$ cat config.mk
export PLATFORM = asap7
export DESIGN_NAME = clock_set_controller
export DESIGN_NICKNAME = d
export VERILOG_FILES = /design/src/rtl/clock_set_controller.sv
export SDC_FILE = /design/constraint.sdc
export NUM_CORES = 1
export LEC_CHECK = 0
export ABC_CLOCK_PERIOD_IN_PS = 480
export BUFFER_PORTS_ARGS = -buffer_cell BUFx2_ASAP7_75t_R
export CAP_MARGIN = 0
export CORE_AREA = 0.8 0.8 13.6 13.8
export CORNER = TC
export CTS_BUF_LIST = BUFx4_ASAP7_75t_R BUFx8_ASAP7_75t_R
export DETAILED_ROUTE_END_ITERATION = 10
export DIE_AREA = 0 0 14.4 14.6
export HOLD_SLACK_MARGIN = 8.0
export MAX_ROUTING_LAYER = M5
export PLACE_DENSITY = 0.65
export REMOVE_ABC_BUFFERS = 1
export SETUP_SLACK_MARGIN = 40.0
export SLEW_MARGIN = 20
export SYNTH_ARGS = -nofsm -noshare
export SYNTH_HDL_FRONTEND = slang
export SYNTH_SLANG_ARGS = --single-unit
$ cat constraint.sdc
# times in ps, capacitances in fF
create_clock -name clk -period 480 [get_ports clk]
set_input_delay 48 -clock clk [delete_from_list [all_inputs] [get_ports clk]]
set_output_delay 48 -clock clk [all_outputs]
set_load 1 [all_outputs]
$ cat src/rtl/clock_set_controller.sv
// Run/set mode sequencer for the clock: base tick, field increment strobes, blink.
// Optional AUTO_EXIT_EN: leave a set mode after IDLE_TIMEOUT cycles without buttons.
module clock_set_controller #(
   parameter int unsigned TICK_DIV     = 100000000,
   parameter int unsigned HOLD_START   = 300000000,
   parameter int unsigned HOLD_REPEAT  = 50000000,
   parameter int unsigned BLINK_DIV    = 25000000,
   parameter int unsigned IDLE_TIMEOUT = 1000000000
) (
   input  logic       clk,
   input  logic       rst,
   input  logic       BTN_mode,
   input  logic       BTN_up,
   output logic       tick,
   output logic       inc_hour,
   output logic       inc_min,
   output logic       inc_sec,
   output logic [1:0] field_sel,
   output logic       blink,
   output logic       running
);

   localparam int unsigned TW     = $clog2(TICK_DIV) + 1;
   localparam int unsigned HOLDMX = (HOLD_START > HOLD_REPEAT) ? HOLD_START : HOLD_REPEAT;
   localparam int unsigned HW     = $clog2(HOLDMX) + 1;
   localparam int unsigned BW     = $clog2(BLINK_DIV) + 1;

   if (TICK_DIV < 2 || HOLD_START < 1 || HOLD_REPEAT < 1 || BLINK_DIV < 1 || IDLE_TIMEOUT < 1)
   begin : g_param_check
      $error("clock_set_controller: divider parameters out of range");
   end

   typedef enum logic [1:0] {
      RUN      = 2'd0,
      SET_HOUR = 2'd1,
      SET_MIN  = 2'd2,
      SET_SEC  = 2'd3
   } state_t;

   state_t          state_q, state_d;
   logic            mode_q, up_q;
   logic [TW-1:0]   presc_q, presc_d;
   logic [HW-1:0]   hold_q, hold_d, hold_lim;
   logic            rep_q, rep_d;
   logic            arm_q, arm_d;
   logic [BW-1:0]   bcnt_q, bcnt_d;
   logic            blink_q, blink_d;
   logic            inc_hour_q, inc_hour_d;
   logic            inc_min_q, inc_min_d;
   logic            inc_sec_q, inc_sec_d;
   logic            in_set, mode_edge, up_edge, strobe, timeout;
`ifdef AUTO_EXIT_EN
   localparam int unsigned IW = $clog2(IDLE_TIMEOUT) + 1;
   logic [IW-1:0]   idle_q, idle_d;
`endif

   always_comb begin
      in_set    = (state_q != RUN);
      mode_edge = BTN_mode & ~mode_q;
      up_edge   = BTN_up & ~up_q;
      tick      = ~in_set && (presc_q >= TW'(TICK_DIV - 1));

      timeout = 1'b0;
`ifdef AUTO_EXIT_EN
      idle_d = '0;
      if (in_set && !BTN_mode && !BTN_up) begin
         if (idle_q >= IW'(IDLE_TIMEOUT - 1)) timeout = 1'b1;
         else                                  idle_d  = idle_q + 1'b1;
      end
`endif

      state_d = state_q;
      if (mode_edge) begin
         unique case (state_q)
            RUN:      state_d = SET_HOUR;
            SET_HOUR: state_d = SET_MIN;
            SET_MIN:  state_d = SET_SEC;
            SET_SEC:  state_d = RUN;
         endcase
      end else if (timeout) begin
         state_d = RUN;
      end

      presc_d = (in_set || tick) ? '0 : presc_q + 1'b1;

      // Hold counting needs an up edge seen in this field; a mode edge disarms it.
      strobe   = 1'b0;
      hold_d   = '0;
      rep_d    = 1'b0;
      arm_d    = 1'b0;
      hold_lim = rep_q ? HW'(HOLD_REPEAT - 1) : HW'(HOLD_START - 1);
      if (in_set && BTN_up && !mode_edge) begin
         if (up_edge) begin
            strobe = 1'b1;
            arm_d  = 1'b1;
         end else if (arm_q) begin
            arm_d = 1'b1;
            if (hold_q >= hold_lim) begin
               strobe = 1'b1;
               rep_d  = 1'b1;
            end else begin
               hold_d = hold_q + 1'b1;
               rep_d  = rep_q;
            end
         end
      end

      inc_hour_d = strobe && (state_q == SET_HOUR);
      inc_min_d  = strobe && (state_q == SET_MIN);
      inc_sec_d  = strobe && (state_q == SET_SEC);

      bcnt_d  = '0;
      blink_d = 1'b0;
      if (state_d != state_q) begin
         blink_d = (state_d != RUN);
      end else if (in_set) begin
         if (bcnt_q >= BW'(BLINK_DIV - 1)) begin
            blink_d = ~blink_q;
         end else begin
            bcnt_d  = bcnt_q + 1'b1;
            blink_d = blink_q;
         end
      end
   end

   always_ff @(posedge clk) begin
      if (rst) begin
         state_q    <= RUN;
         mode_q     <= 1'b0;
         up_q       <= 1'b0;
         presc_q    <= '0;
         hold_q     <= '0;
         rep_q      <= 1'b0;
         arm_q      <= 1'b0;
         bcnt_q     <= '0;
         blink_q    <= 1'b0;
         inc_hour_q <= 1'b0;
         inc_min_q  <= 1'b0;
         inc_sec_q  <= 1'b0;
`ifdef AUTO_EXIT_EN
         idle_q     <= '0;
`endif
      end else begin
         state_q    <= state_d;
         mode_q     <= BTN_mode;
         up_q       <= BTN_up;
         presc_q    <= presc_d;
         hold_q     <= hold_d;
         rep_q      <= rep_d;
         arm_q      <= arm_d;
         bcnt_q     <= bcnt_d;
         blink_q    <= blink_d;
         inc_hour_q <= inc_hour_d;
         inc_min_q  <= inc_min_d;
         inc_sec_q  <= inc_sec_d;
`ifdef AUTO_EXIT_EN
         idle_q     <= idle_d;
`endif
      end
   end

   assign field_sel = state_q;
   assign running   = (state_q == RUN);
   assign blink     = blink_q;
   assign inc_hour  = inc_hour_q;
   assign inc_min   = inc_min_q;
   assign inc_sec   = inc_sec_q;

endmodule

==> flow_metrics.py, run 1 <==
metrics = {
    "outcome": {
        "status": "finished clean",
    },
    "hold_path": {
        "min_path_cells": 3,
        "min_path_type": "input pin to register",
    },
    "yosys": {
        "yosysMostFrequentCell": "DFFHQNx1",
        "ys_warn_count": 1,
        "synth_top_area_share_pct": 42.6,
        "syn_inst": 471,
        "yosys_most_used_dff": "DFFHQNx1",
        "syn_area_per_cell_um2": 0.136,
        "yosysUniqueCellTypes": 35,
        "synth_seq_area_share_pct": 42.6,
        "synth_area_leaders": "DFFHQNx1 43%, AND3x1 7.4%, NAND2x1 5.6%",
        "synth.largest_area_cell": "DFFHQNx1",
        "synthTopCellsByCount": "94 x DFFHQNx1, 54 x AND3x1, 41 x NAND2x1",
        "netlist_area_um2": 64.3,
        "ys_ff_latch": 94,
        "synthArstFlopShare_pct": 0,
    },
    "routing": {
        "wl_m4_um": 50,
        "m2_length_um": 416,
        "maxUsedRoutingLayer": "M5",
        "postRouteAntennaNets": 0,
        "num_vias": 4084,
        "drt_first_pass_iters": 3,
        "m3WireLength_um": 504,
        "via_per_inst": 7.16,
        "wirelength_um": 987,
        "drt_iter0_drc": 100,
        "wl_per_cell_um": 1.73,
        "drc": 0,
    },
    "placement": {
        "place_area_um2": 65.9,
        "io_buffers": 11,
        "place_congestion": 0.587,
        "dp_hpwl_um": 692,
        "pre_cts_slack_ps": 93.1,
        "dp_cells": 555,
    },
    "layout": {
        "nNetsFinal": 476,
        "finalNonFillerCells": 570,
        "final_area_um2": 67.6,
        "antenna_cells": 0,
        "fin_util_pct": 40.9,
        "area_delta_synth_final_pct": 5.19,
        "drive_above_1_share_pct": 24.3,
    },
    "sta": {
        "fin_hold_ws_ps": 13.4,
        "timing.final.crit_period_ps": 395,
        "drv_slew": 0,
        "setup_ws_ps": 85.3,
        "fin_skew_ps": 3.93,
        "finalHoldViolCount": 0,
        "relSlewSlack_pct": 43.5,
        "finalSetupTns_ps": 0,
        "tightestPinTransition_ps": 181,
        "setup_viol": 0,
        "rsz0062_at_grt": "no",
        "fmax_mhz": 2530,
        "post-route-period-util_pct": 82.2,
    },
    "power": {
        "finalPower_mw": 0.375,
        "power_density_nw_per_um2": 5540,
        "p_leak_nw": 58.8,
        "ir_drop_v": 0.00158,
    },
    "global_route": {
        "grt_pass1_wl_um": 1640,
        "grt_remaining_overflow": 0,
        "track_usage_pct": 7.65,
        "grt_pass1_vias": 3805,
        "grt_start_max_net_pins": 28,
    },
    "clock_tree": {
        "clkTransAtPathRegs_ps": 25,
        "cts_setup_buffers": 0,
        "post_cts_resized": 0,
        "cts_tree": "built",
        "clockBufferDepth": 2,
        "htreeDepth": 3,
        "cts.sinks": 94,
        "clkLatencyLatePin_ps": 65,
        "cts_buffers": 9,
        "clock-root-buffer": "BUFx4",
    },
    "worst_setup_path": {
        "reg2reg_depth": 5,
        "endpoint_kind": "register",
        "path_class": "register to register",
        "cp.arrival_ps": 454,
        "path_max_fanout": 27,
        "required_ps": 539,
        "crit_path_start_kind": "register",
    },
    "flow_run": {
        "cap_violations": 0,
    },
    "floorplanning": {
        "initial_core_util_pct": 38.9,
        "die_area_um2": 210,
        "boundaryPins": 12,
        "num_rows": 48,
        "core_area_um2": 165,
        "die_y_um": 14.6,
        "die_w_um": 14.4,
    },
}
## what timing repair did
| item | CTS | global route |
|---|---|---|
| setup endpoints to repair | 0 | 0 |
| hold buffers | 2 | 0 |
| endpoints found under the hold margin | 2 | 0 |
## power by group
group | internal (mW) | switching [mW] | total (mW)
Clock | 0.0556 | 0.0706 | 0.126
Sequential | 0.232 | 0.00212 | 0.234
Combinational | 0.00664 | 0.00775 | 0.0144
Total | 0.294 | 0.0805 | 0.375
## per-layer routing
| metal | GRT usage, % | up-vias |
|---|---|---|
| M3 | 11.9 | 116 |
| M6 | - | 0 |
| M7 | - | - |
| M2 | 13.0 | 2263 |
| M1 | - | 1687 |
| M4 | 2.22 | 18 |
| M5 | 1.54 | 0 |
## registers in the layout, indices dropped and copies added, names as in the netlist
name       flops
inc_hour       1
field_sel      2
mode_q         1
arm_q          1
inc_min        1
inc_sec        1
hold_q        30
bcnt_q        26
presc_q       28
up_q           1
blink          1
rep_q          1
## layout by cell type (no fill, tap or decap), types with 14 or more instances in the layout
master    netlist  routed
AND3x1         54      54
XOR2x2         14      14
OR5x1          14      14
NAND2x1        41      41
OA211x2        14      14
AND4x1         19      19
OR2x2          23      23
OR4x1          19      19
OAI21x1        29      29
OR3x1          37      37
INVx1          22      22
DFFHQNx1       94      94
## worst paths after layout
kind / start / end / slack, ps
worst min-delay path: rst / blink / 13
worst min register to register: bcnt_q[4] / bcnt_q[4] / 65
worst max-delay path: presc_q[0] / presc_q[15] / 85
worst max register to register: presc_q[0] / presc_q[15] / 85
## critical path, stage by stage, from the launching register on
cell      delay, ps
DFFHQNx1         70
OR5x1            63
OR3x1            63
AOI211x1         32
NOR3x1           80
OA211x2          79
## logic make-up (layout without fill, tap and decap cells)
kind of cell | count (synthesis) | after routing | share of synthesized area [%]
and+or+nand+nor | 240 | 240 | 35.2
DFF | 94 | 94 | 42.6
AOI/OAI and AO/OA | 70 | 70 | 12.9
buffers and inverters | 49 | 50 | 4.99
xor gates and xnor gates | 17 | 17 | 4.24
other | 1 | 3 | 0.0681
## layout make-up
| type | instances | area, um2 |
|---|---|---|
| timing repair buffer | 15 | 1.18 |
| inverter | 22 | 0.962 |
| tie | 3 | 0.131 |
| clock inverter | 1 | 0.0729 |
| sequential | 94 | 27.4 |
| fill | 776 | 97.6 |
| clock buffer | 12 | 1.44 |
| multi-input combinational | 327 | 33.6 |
| tap | 96 | 2.80 |
(Power assumes the default switching activity.)
==> run 2, diff against run 1 <==
--- a/config.mk
+++ b/config.mk
@@ -5,7 +5,7 @@
 export SDC_FILE = /design/constraint.sdc
 export NUM_CORES = 1
 export LEC_CHECK = 0
-export ABC_CLOCK_PERIOD_IN_PS = 480
+export ABC_CLOCK_PERIOD_IN_PS = 348
 export BUFFER_PORTS_ARGS = -buffer_cell BUFx2_ASAP7_75t_R
 export CAP_MARGIN = 0
 export CORE_AREA = 0.8 0.8 13.6 13.8
@@ -15,7 +15,7 @@
 export DIE_AREA = 0 0 14.4 14.6
 export HOLD_SLACK_MARGIN = 8.0
 export MAX_ROUTING_LAYER = M5
-export PLACE_DENSITY = 0.65
+export PLACE_DENSITY = 0.67
 export REMOVE_ABC_BUFFERS = 1
 export SETUP_SLACK_MARGIN = 40.0
 export SLEW_MARGIN = 20
==> constraint.sdc (replaced) <==
# times in ps, capacitances in fF
create_clock -name clk -period 348 [get_ports clk]
set_input_delay 34.8 -clock clk [delete_from_list [all_inputs] [get_ports clk]]
set_output_delay 34.8 -clock clk [all_outputs]
set_load 1 [all_outputs]
==> run 2 against run 1 <==
  * Total power rose by 40%
  * Global-route usage rose by 0.30 points
  * Critical path type is now register to output port
  * Register-to-register slack got worse by 61 ps
  * Utilization rose by 2.7 points
  * Sequential share of layout area fell by 2.5 points
  * Wire length rose by 2.7%
  * Via count rose by 4.4%
  * Sequential power rose by 38%
  * Hold slack improved by 3.1 ps
  * Combinational power rose by 69%
  * Flip-flop and latch count did not move
  * First-iteration DRC count rose by 16%
==> flow_metrics.py, run 2 (synthesized netlist as in run 1, its figures left out) <==
metrics = {
    "placement": {
        "pre_cts_slack_ps": 22.1,
        "io_buffers": 11,
        "place_congestion": 0.602,
        "dp_hpwl_um": 708,
    },
    "worst_setup_path": {
        "reg2reg_depth": 7,
        "cp.arrival_ps": 290,
        "endpoint_kind": "output port",
        "required_ps": 313,
        "crit_path_start_kind": "register",
        "cp_slowest_cell": "DFFHQNx1",
        "path_class": "register to output port",
        "path_max_fanout": 3,
        "critPathMaxStageDelay_ps": 64,
        "path_cells": "OR4x1 -> OR5x1 -> AOI211x1 -> OA21x2 -> BUFx3",
    },
    "sta": {
        "finalHoldViolCount": 0,
        "timing.final.crit_period_ps": 325,
        "drv_slew": 0,
        "fmax_mhz": 3080,
        "setup_ws_ps": 23.4,
        "finalSetupTns_ps": 0,
        "tightestPinTransition_ps": 102,
        "post-route-period-util_pct": 93.3,
        "rsz0062_at_grt": "yes",
        "fin_hold_ws_ps": 16.4,
        "setup_viol": 0,
        "relSlewSlack_pct": 68.3,
        "fin_skew_ps": 5.15,
    },
    "outcome": {
        "status": "finished clean",
    },
    "global_route": {
        "grt_pass1_wl_um": 1730,
        "grt_busiest_layer": "M2",
        "grtUsagem2_pct": 13.8,
        "grt_pass1_vias": 4057,
        "grt_remaining_overflow": 0,
        "grtUsagem4_pct": 1.54,
        "track_usage_pct": 7.95,
        "grt_start_max_net_pins": 30,
        "grt.m3_usage_pct": 12.4,
    },
    "hold_path": {
        "min_path_cells": 4,
        "min_path_type": "input pin to register",
    },
    "clock_tree": {
        "htreeDepth": 3,
        "cts.sinks": 94,
        "clkLatencyLatePin_ps": 65,
        "clkTransAtPathRegs_ps": 26,
        "cts_buffers": 9,
        "cts_tree": "built",
        "clock-root-buffer": "BUFx4",
        "clockBufferDepth": 2,
    },
    "layout": {
        "mostFrequentLayoutCells": "93 x DFFHQNx1, 54 x AND3x1, 46 x BUFx3, 41 x NAND2x1, 35 x OR3x1",
        "regMostFlops": "hold_q",
        "nNetsFinal": 525,
        "fillers": 757,
        "largest_reg_flops": 30,
        "drive_above_1_share_pct": 32.6,
        "top_regs": "hold_q (30), presc_q (28), bcnt_q (26)",
        "antenna_cells": 0,
        "layout_commonest_cell": "DFFHQNx1",
        "area_delta_synth_final_pct": 12.2,
    },
    "routing": {
        "wirelength_um": 1010,
        "via_per_inst": 6.86,
        "wl_per_cell_um": 1.63,
        "drt_first_pass_iters": 4,
        "drt_iter0_drc": 116,
        "drc": 0,
        "num_vias": 4262,
        "postRouteAntennaNets": 0,
    },
    "power": {
        "power_density_nw_per_um2": 7280,
        "p_leak_nw": 68.7,
        "ir_drop_v": 0.00173,
        "finalPower_mw": 0.525,
    },
    "floorplanning": {
        "die_y_um": 14.6,
        "die_area_um2": 210,
        "num_rows": 48,
        "initial_core_util_pct": 38.9,
        "core_area_um2": 165,
        "boundaryPins": 12,
        "die_w_um": 14.4,
    },
    "flow_run": {
        "cap_violations": 0,
    },
}
==> run 2: changes by cell type in the layout (fill, tap and decap cells not counted), moves of 2 or more <==
cell and delta:
BUFx4 +3, BUFx2 +2, OR3x1 -2, OR3x2 +3, BUFx3 +45
==> run 2: layout make-up <==
type                    count  area, um2  area share (%)
clock buffers              14       1.57            2.18
well taps                  96       2.80            3.88
tie cells                   3      0.131           0.182
inverters                  22      0.962            1.33
multi-input cells         328       33.8            46.8
flip-flops and latches     94       27.4            38.0
repair buffers             63       5.38            7.46
clock inverters             1     0.0583          0.0809
==> run 2: power breakdown <==
part | internal [mW] | total (mW) | switching [mW]
Sequential | 0.320 | 0.322 | 0.00153
Combinational | 0.0116 | 0.0243 | 0.0126
Clock | 0.0816 | 0.179 | 0.0975
Total | 0.413 | 0.525 | 0.112
==> run 2: critical path: cells and delay by family (launching register included) <==
family          cells  cell delay (ps)
simple gates        2               93
flops               1               64
compound gates      2               51
buf+inv             1               17
==> run 2: metrics by stage <==
stage	cells	area [um2]	utilization [%]
3_3_place_gp	578	67.9	41.1
3_5_place_dp	578	67.9	41.1
4_1_cts	615	71.5	43.3
2_1_floorplan	446	62.1	-
5_1_grt	621	72.1	43.7
6_report	621	72.1	43.7
==> run 2: worst paths after layout <==
check                            startpoint          to  slack (ps)
worst max-delay path            presc_q[23]        tick          23
worst min-delay path                    rst       blink          16
worst max register to register  presc_q[23]  presc_q[1]          24
worst min register to register   presc_q[7]  presc_q[7]          65
==> run 2: routing by layer <==
metal / wire length (um) / vias up
M3: 511 / 117
M6: 0 / 0
M2: 435 / 2338
M4: 46 / 18
M7: 0 / -
M1: - / 1789
M5: 20 / 0
==> run 2: what timing repair did <==
action | in CTS | in global routing
gates resized for setup | 5 | 5
setup endpoints to repair | 40 | 64
pin swaps | 11 | 2
gates cloned | 1 | 0
hold endpoints to repair | 4 | 2
setup buffers | 18 | 4
hold buffers | 3 | 2
==> run 3, diff against run 2 <==
--- a/config.mk
+++ b/config.mk
@@ -15,7 +15,6 @@
 export DIE_AREA = 0 0 14.4 14.6
 export HOLD_SLACK_MARGIN = 8.0
 export MAX_ROUTING_LAYER = M5
-export PLACE_DENSITY = 0.67
 export REMOVE_ABC_BUFFERS = 1
 export SETUP_SLACK_MARGIN = 40.0
 export SLEW_MARGIN = 20
==> run 3 against run 2 <==
  * Combinational power barely moved
  * Count of clock-buffer cells in the layout fell by 3
  * Clock power about the same
  * Final area is 0.83% higher
  * Cell count is 1.1% higher
  * Largest cell class unchanged
  * Highest routed layer unchanged
==> flow_metrics.py, run 3 (synthesized netlist as in run 1, its figures left out) <==
metrics = {
    "outcome": {
        "status": "finished clean",
    },
    "routing": {
        "drt_iter0_drc": 100,
        "via_per_inst": 6.92,
        "drc": 0,
        "num_vias": 4345,
        "wirelength_um": 1050,
        "drt_first_pass_iters": 5,
        "postRouteAntennaNets": 0,
        "wl_per_cell_um": 1.67,
    },
    "global_route": {
        "grt_remaining_overflow": 0,
        "grt_pass1_wl_um": 1770,
        "grt_pass1_vias": 4099,
        "track_usage_pct": 8.26,
        "grt_start_max_net_pins": 31,
    },
    "power": {
        "p_leak_nw": 70.2,
        "power_density_nw_per_um2": 7270,
        "ir_drop_v": 0.00212,
    },
    "sta": {
        "tightestPinTransition_ps": 96.0,
        "fmax_mhz": 3100,
        "rsz0062_at_grt": "yes",
        "timing.final.crit_period_ps": 322,
        "relSlewSlack_pct": 70.0,
        "drv_slew": 0,
        "setup_ws_ps": 25.6,
        "post-route-period-util_pct": 92.6,
        "setup_viol": 0,
        "finalHoldViolCount": 0,
        "fin_skew_ps": 6.02,
        "finalSetupTns_ps": 0,
    },
    "clock_tree": {
        "clkTransAtPathRegs_ps": 27,
        "clockBufferDepth": 2,
        "clock-root-buffer": "BUFx4",
        "cts_tree": "built",
        "htreeDepth": 3,
        "cts_buffers": 9,
        "cts.sinks": 94,
        "clkLatencyLatePin_ps": 67,
    },
    "worst_setup_path": {
        "endpoint_kind": "output port",
        "required_ps": 313,
        "path_class": "register to output port",
        "crit_path_start_kind": "register",
        "cp.arrival_ps": 288,
        "path_max_fanout": 3,
    },
    "layout": {
        "regMostFlops": "hold_q",
        "antenna_cells": 0,
        "fillers": 808,
        "mostFrequentLayoutCells": "94 x DFFHQNx1, 54 x AND3x1, 50 x BUFx3, 41 x NAND2x1, 36 x OR3x1",
        "nNetsFinal": 531,
        "regArea_um2": 27.4,
        "area_delta_synth_final_pct": 13.1,
        "multi_input_area_um2": 33.6,
        "drive_above_1_share_pct": 32.9,
        "top_regs": "hold_q (30), presc_q (28), bcnt_q (26)",
        "largest_reg_flops": 30,
        "layout_commonest_cell": "DFFHQNx1",
    },
    "placement": {
        "dp_hpwl_um": 706,
        "place_congestion": 0.577,
        "io_buffers": 11,
        "pre_cts_slack_ps": 24.7,
    },
    "floorplanning": {
        "die_w_um": 14.4,
        "core_area_um2": 165,
        "boundaryPins": 12,
        "die_area_um2": 210,
        "initial_core_util_pct": 38.9,
        "die_y_um": 14.6,
        "num_rows": 48,
    },
    "flow_run": {
        "cap_violations": 0,
    },
    "hold_path": {
        "min_path_type": "input pin to register",
    },
}
[run 3: cell types whose count changed in the layout (fill, tap and decap cells not counted)]
cell / previous run / this run
INVx6: 0 / 1
BUFx6f: 1 / 2
DFFHQNx2: 1 / 0
INVx2: 1 / 2
BUFx4: 12 / 10
OR5x2: 1 / 0
INVx4: 0 / 1
DFFHQNx1: 93 / 94
OR3x2: 3 / 1
BUFx3: 46 / 50
OR5x1: 13 / 14
BUFx5: 0 / 1
OR3x1: 35 / 36
INVx3: 0 / 1
[run 3: routing by layer]
metal	track usage, %	up-vias	wire length (um)
M5	2.47	0	25
M1	-	1800	-
M7	-	-	0
M3	12.9	127	520
M4	1.46	26	42
M6	-	0	0
M2	14.0	2392	461
[run 3: what timing repair did]
item	in CTS	in global routing
pin swaps	11	7
setup buffers	22	9
hold endpoints to repair	4	0
hold buffers	5	0
resized for setup	6	5
cloned	0	0
endpoints found under the setup margin	45	40
[run 3: worst max-delay path, cell delays in order, from the launching register on]
cell      delay, ps
DFFHQNx1         61
OR5x1            55
OR3x1            40
AOI211x1         22
OA21x2           27
BUFx3            17
[run 3: layout make-up]
type                       count  area share (%)
clock buffer                  11            1.74
clock inverter                 5           0.542
inverter                      22            1.32
multi-input combinational    327            46.3
sequential                    94            37.7
tap                           96            3.85
tie                            3           0.181
timing repair buffer          70            8.38
[run 3: worst paths after layout]
path	start	endpoint	slack [ps]	depth (start not counted)
hold reg to reg	presc_q[7]	presc_q[7]	64	2
hold / removal	rst	blink	16	4
setup / recovery	presc_q[3]	tick	26	5
setup reg to reg	presc_q[21]	presc_q[1]	34	7
[run 3: where the power goes]
part	switching [mW]	internal, mW
Sequential	0.00153	0.320
Clock	0.110	0.0720
Combinational	0.0129	0.0117
[run 3: through the flow]
stage                     cells  area (um2)  util [%]  hold slack (ps)  total power, mW
final                       628        72.7      44.0             15.6            0.528
after global routing        628        72.7      44.0             12.5            0.543
after CTS                   619        71.8      43.5             12.8            0.533
after detailed placement    576        67.7      41.0             64.2            0.359
after global placement      576        67.7      41.0             64.9            0.358
after floorplan             446        62.1         -             41.9            0.351
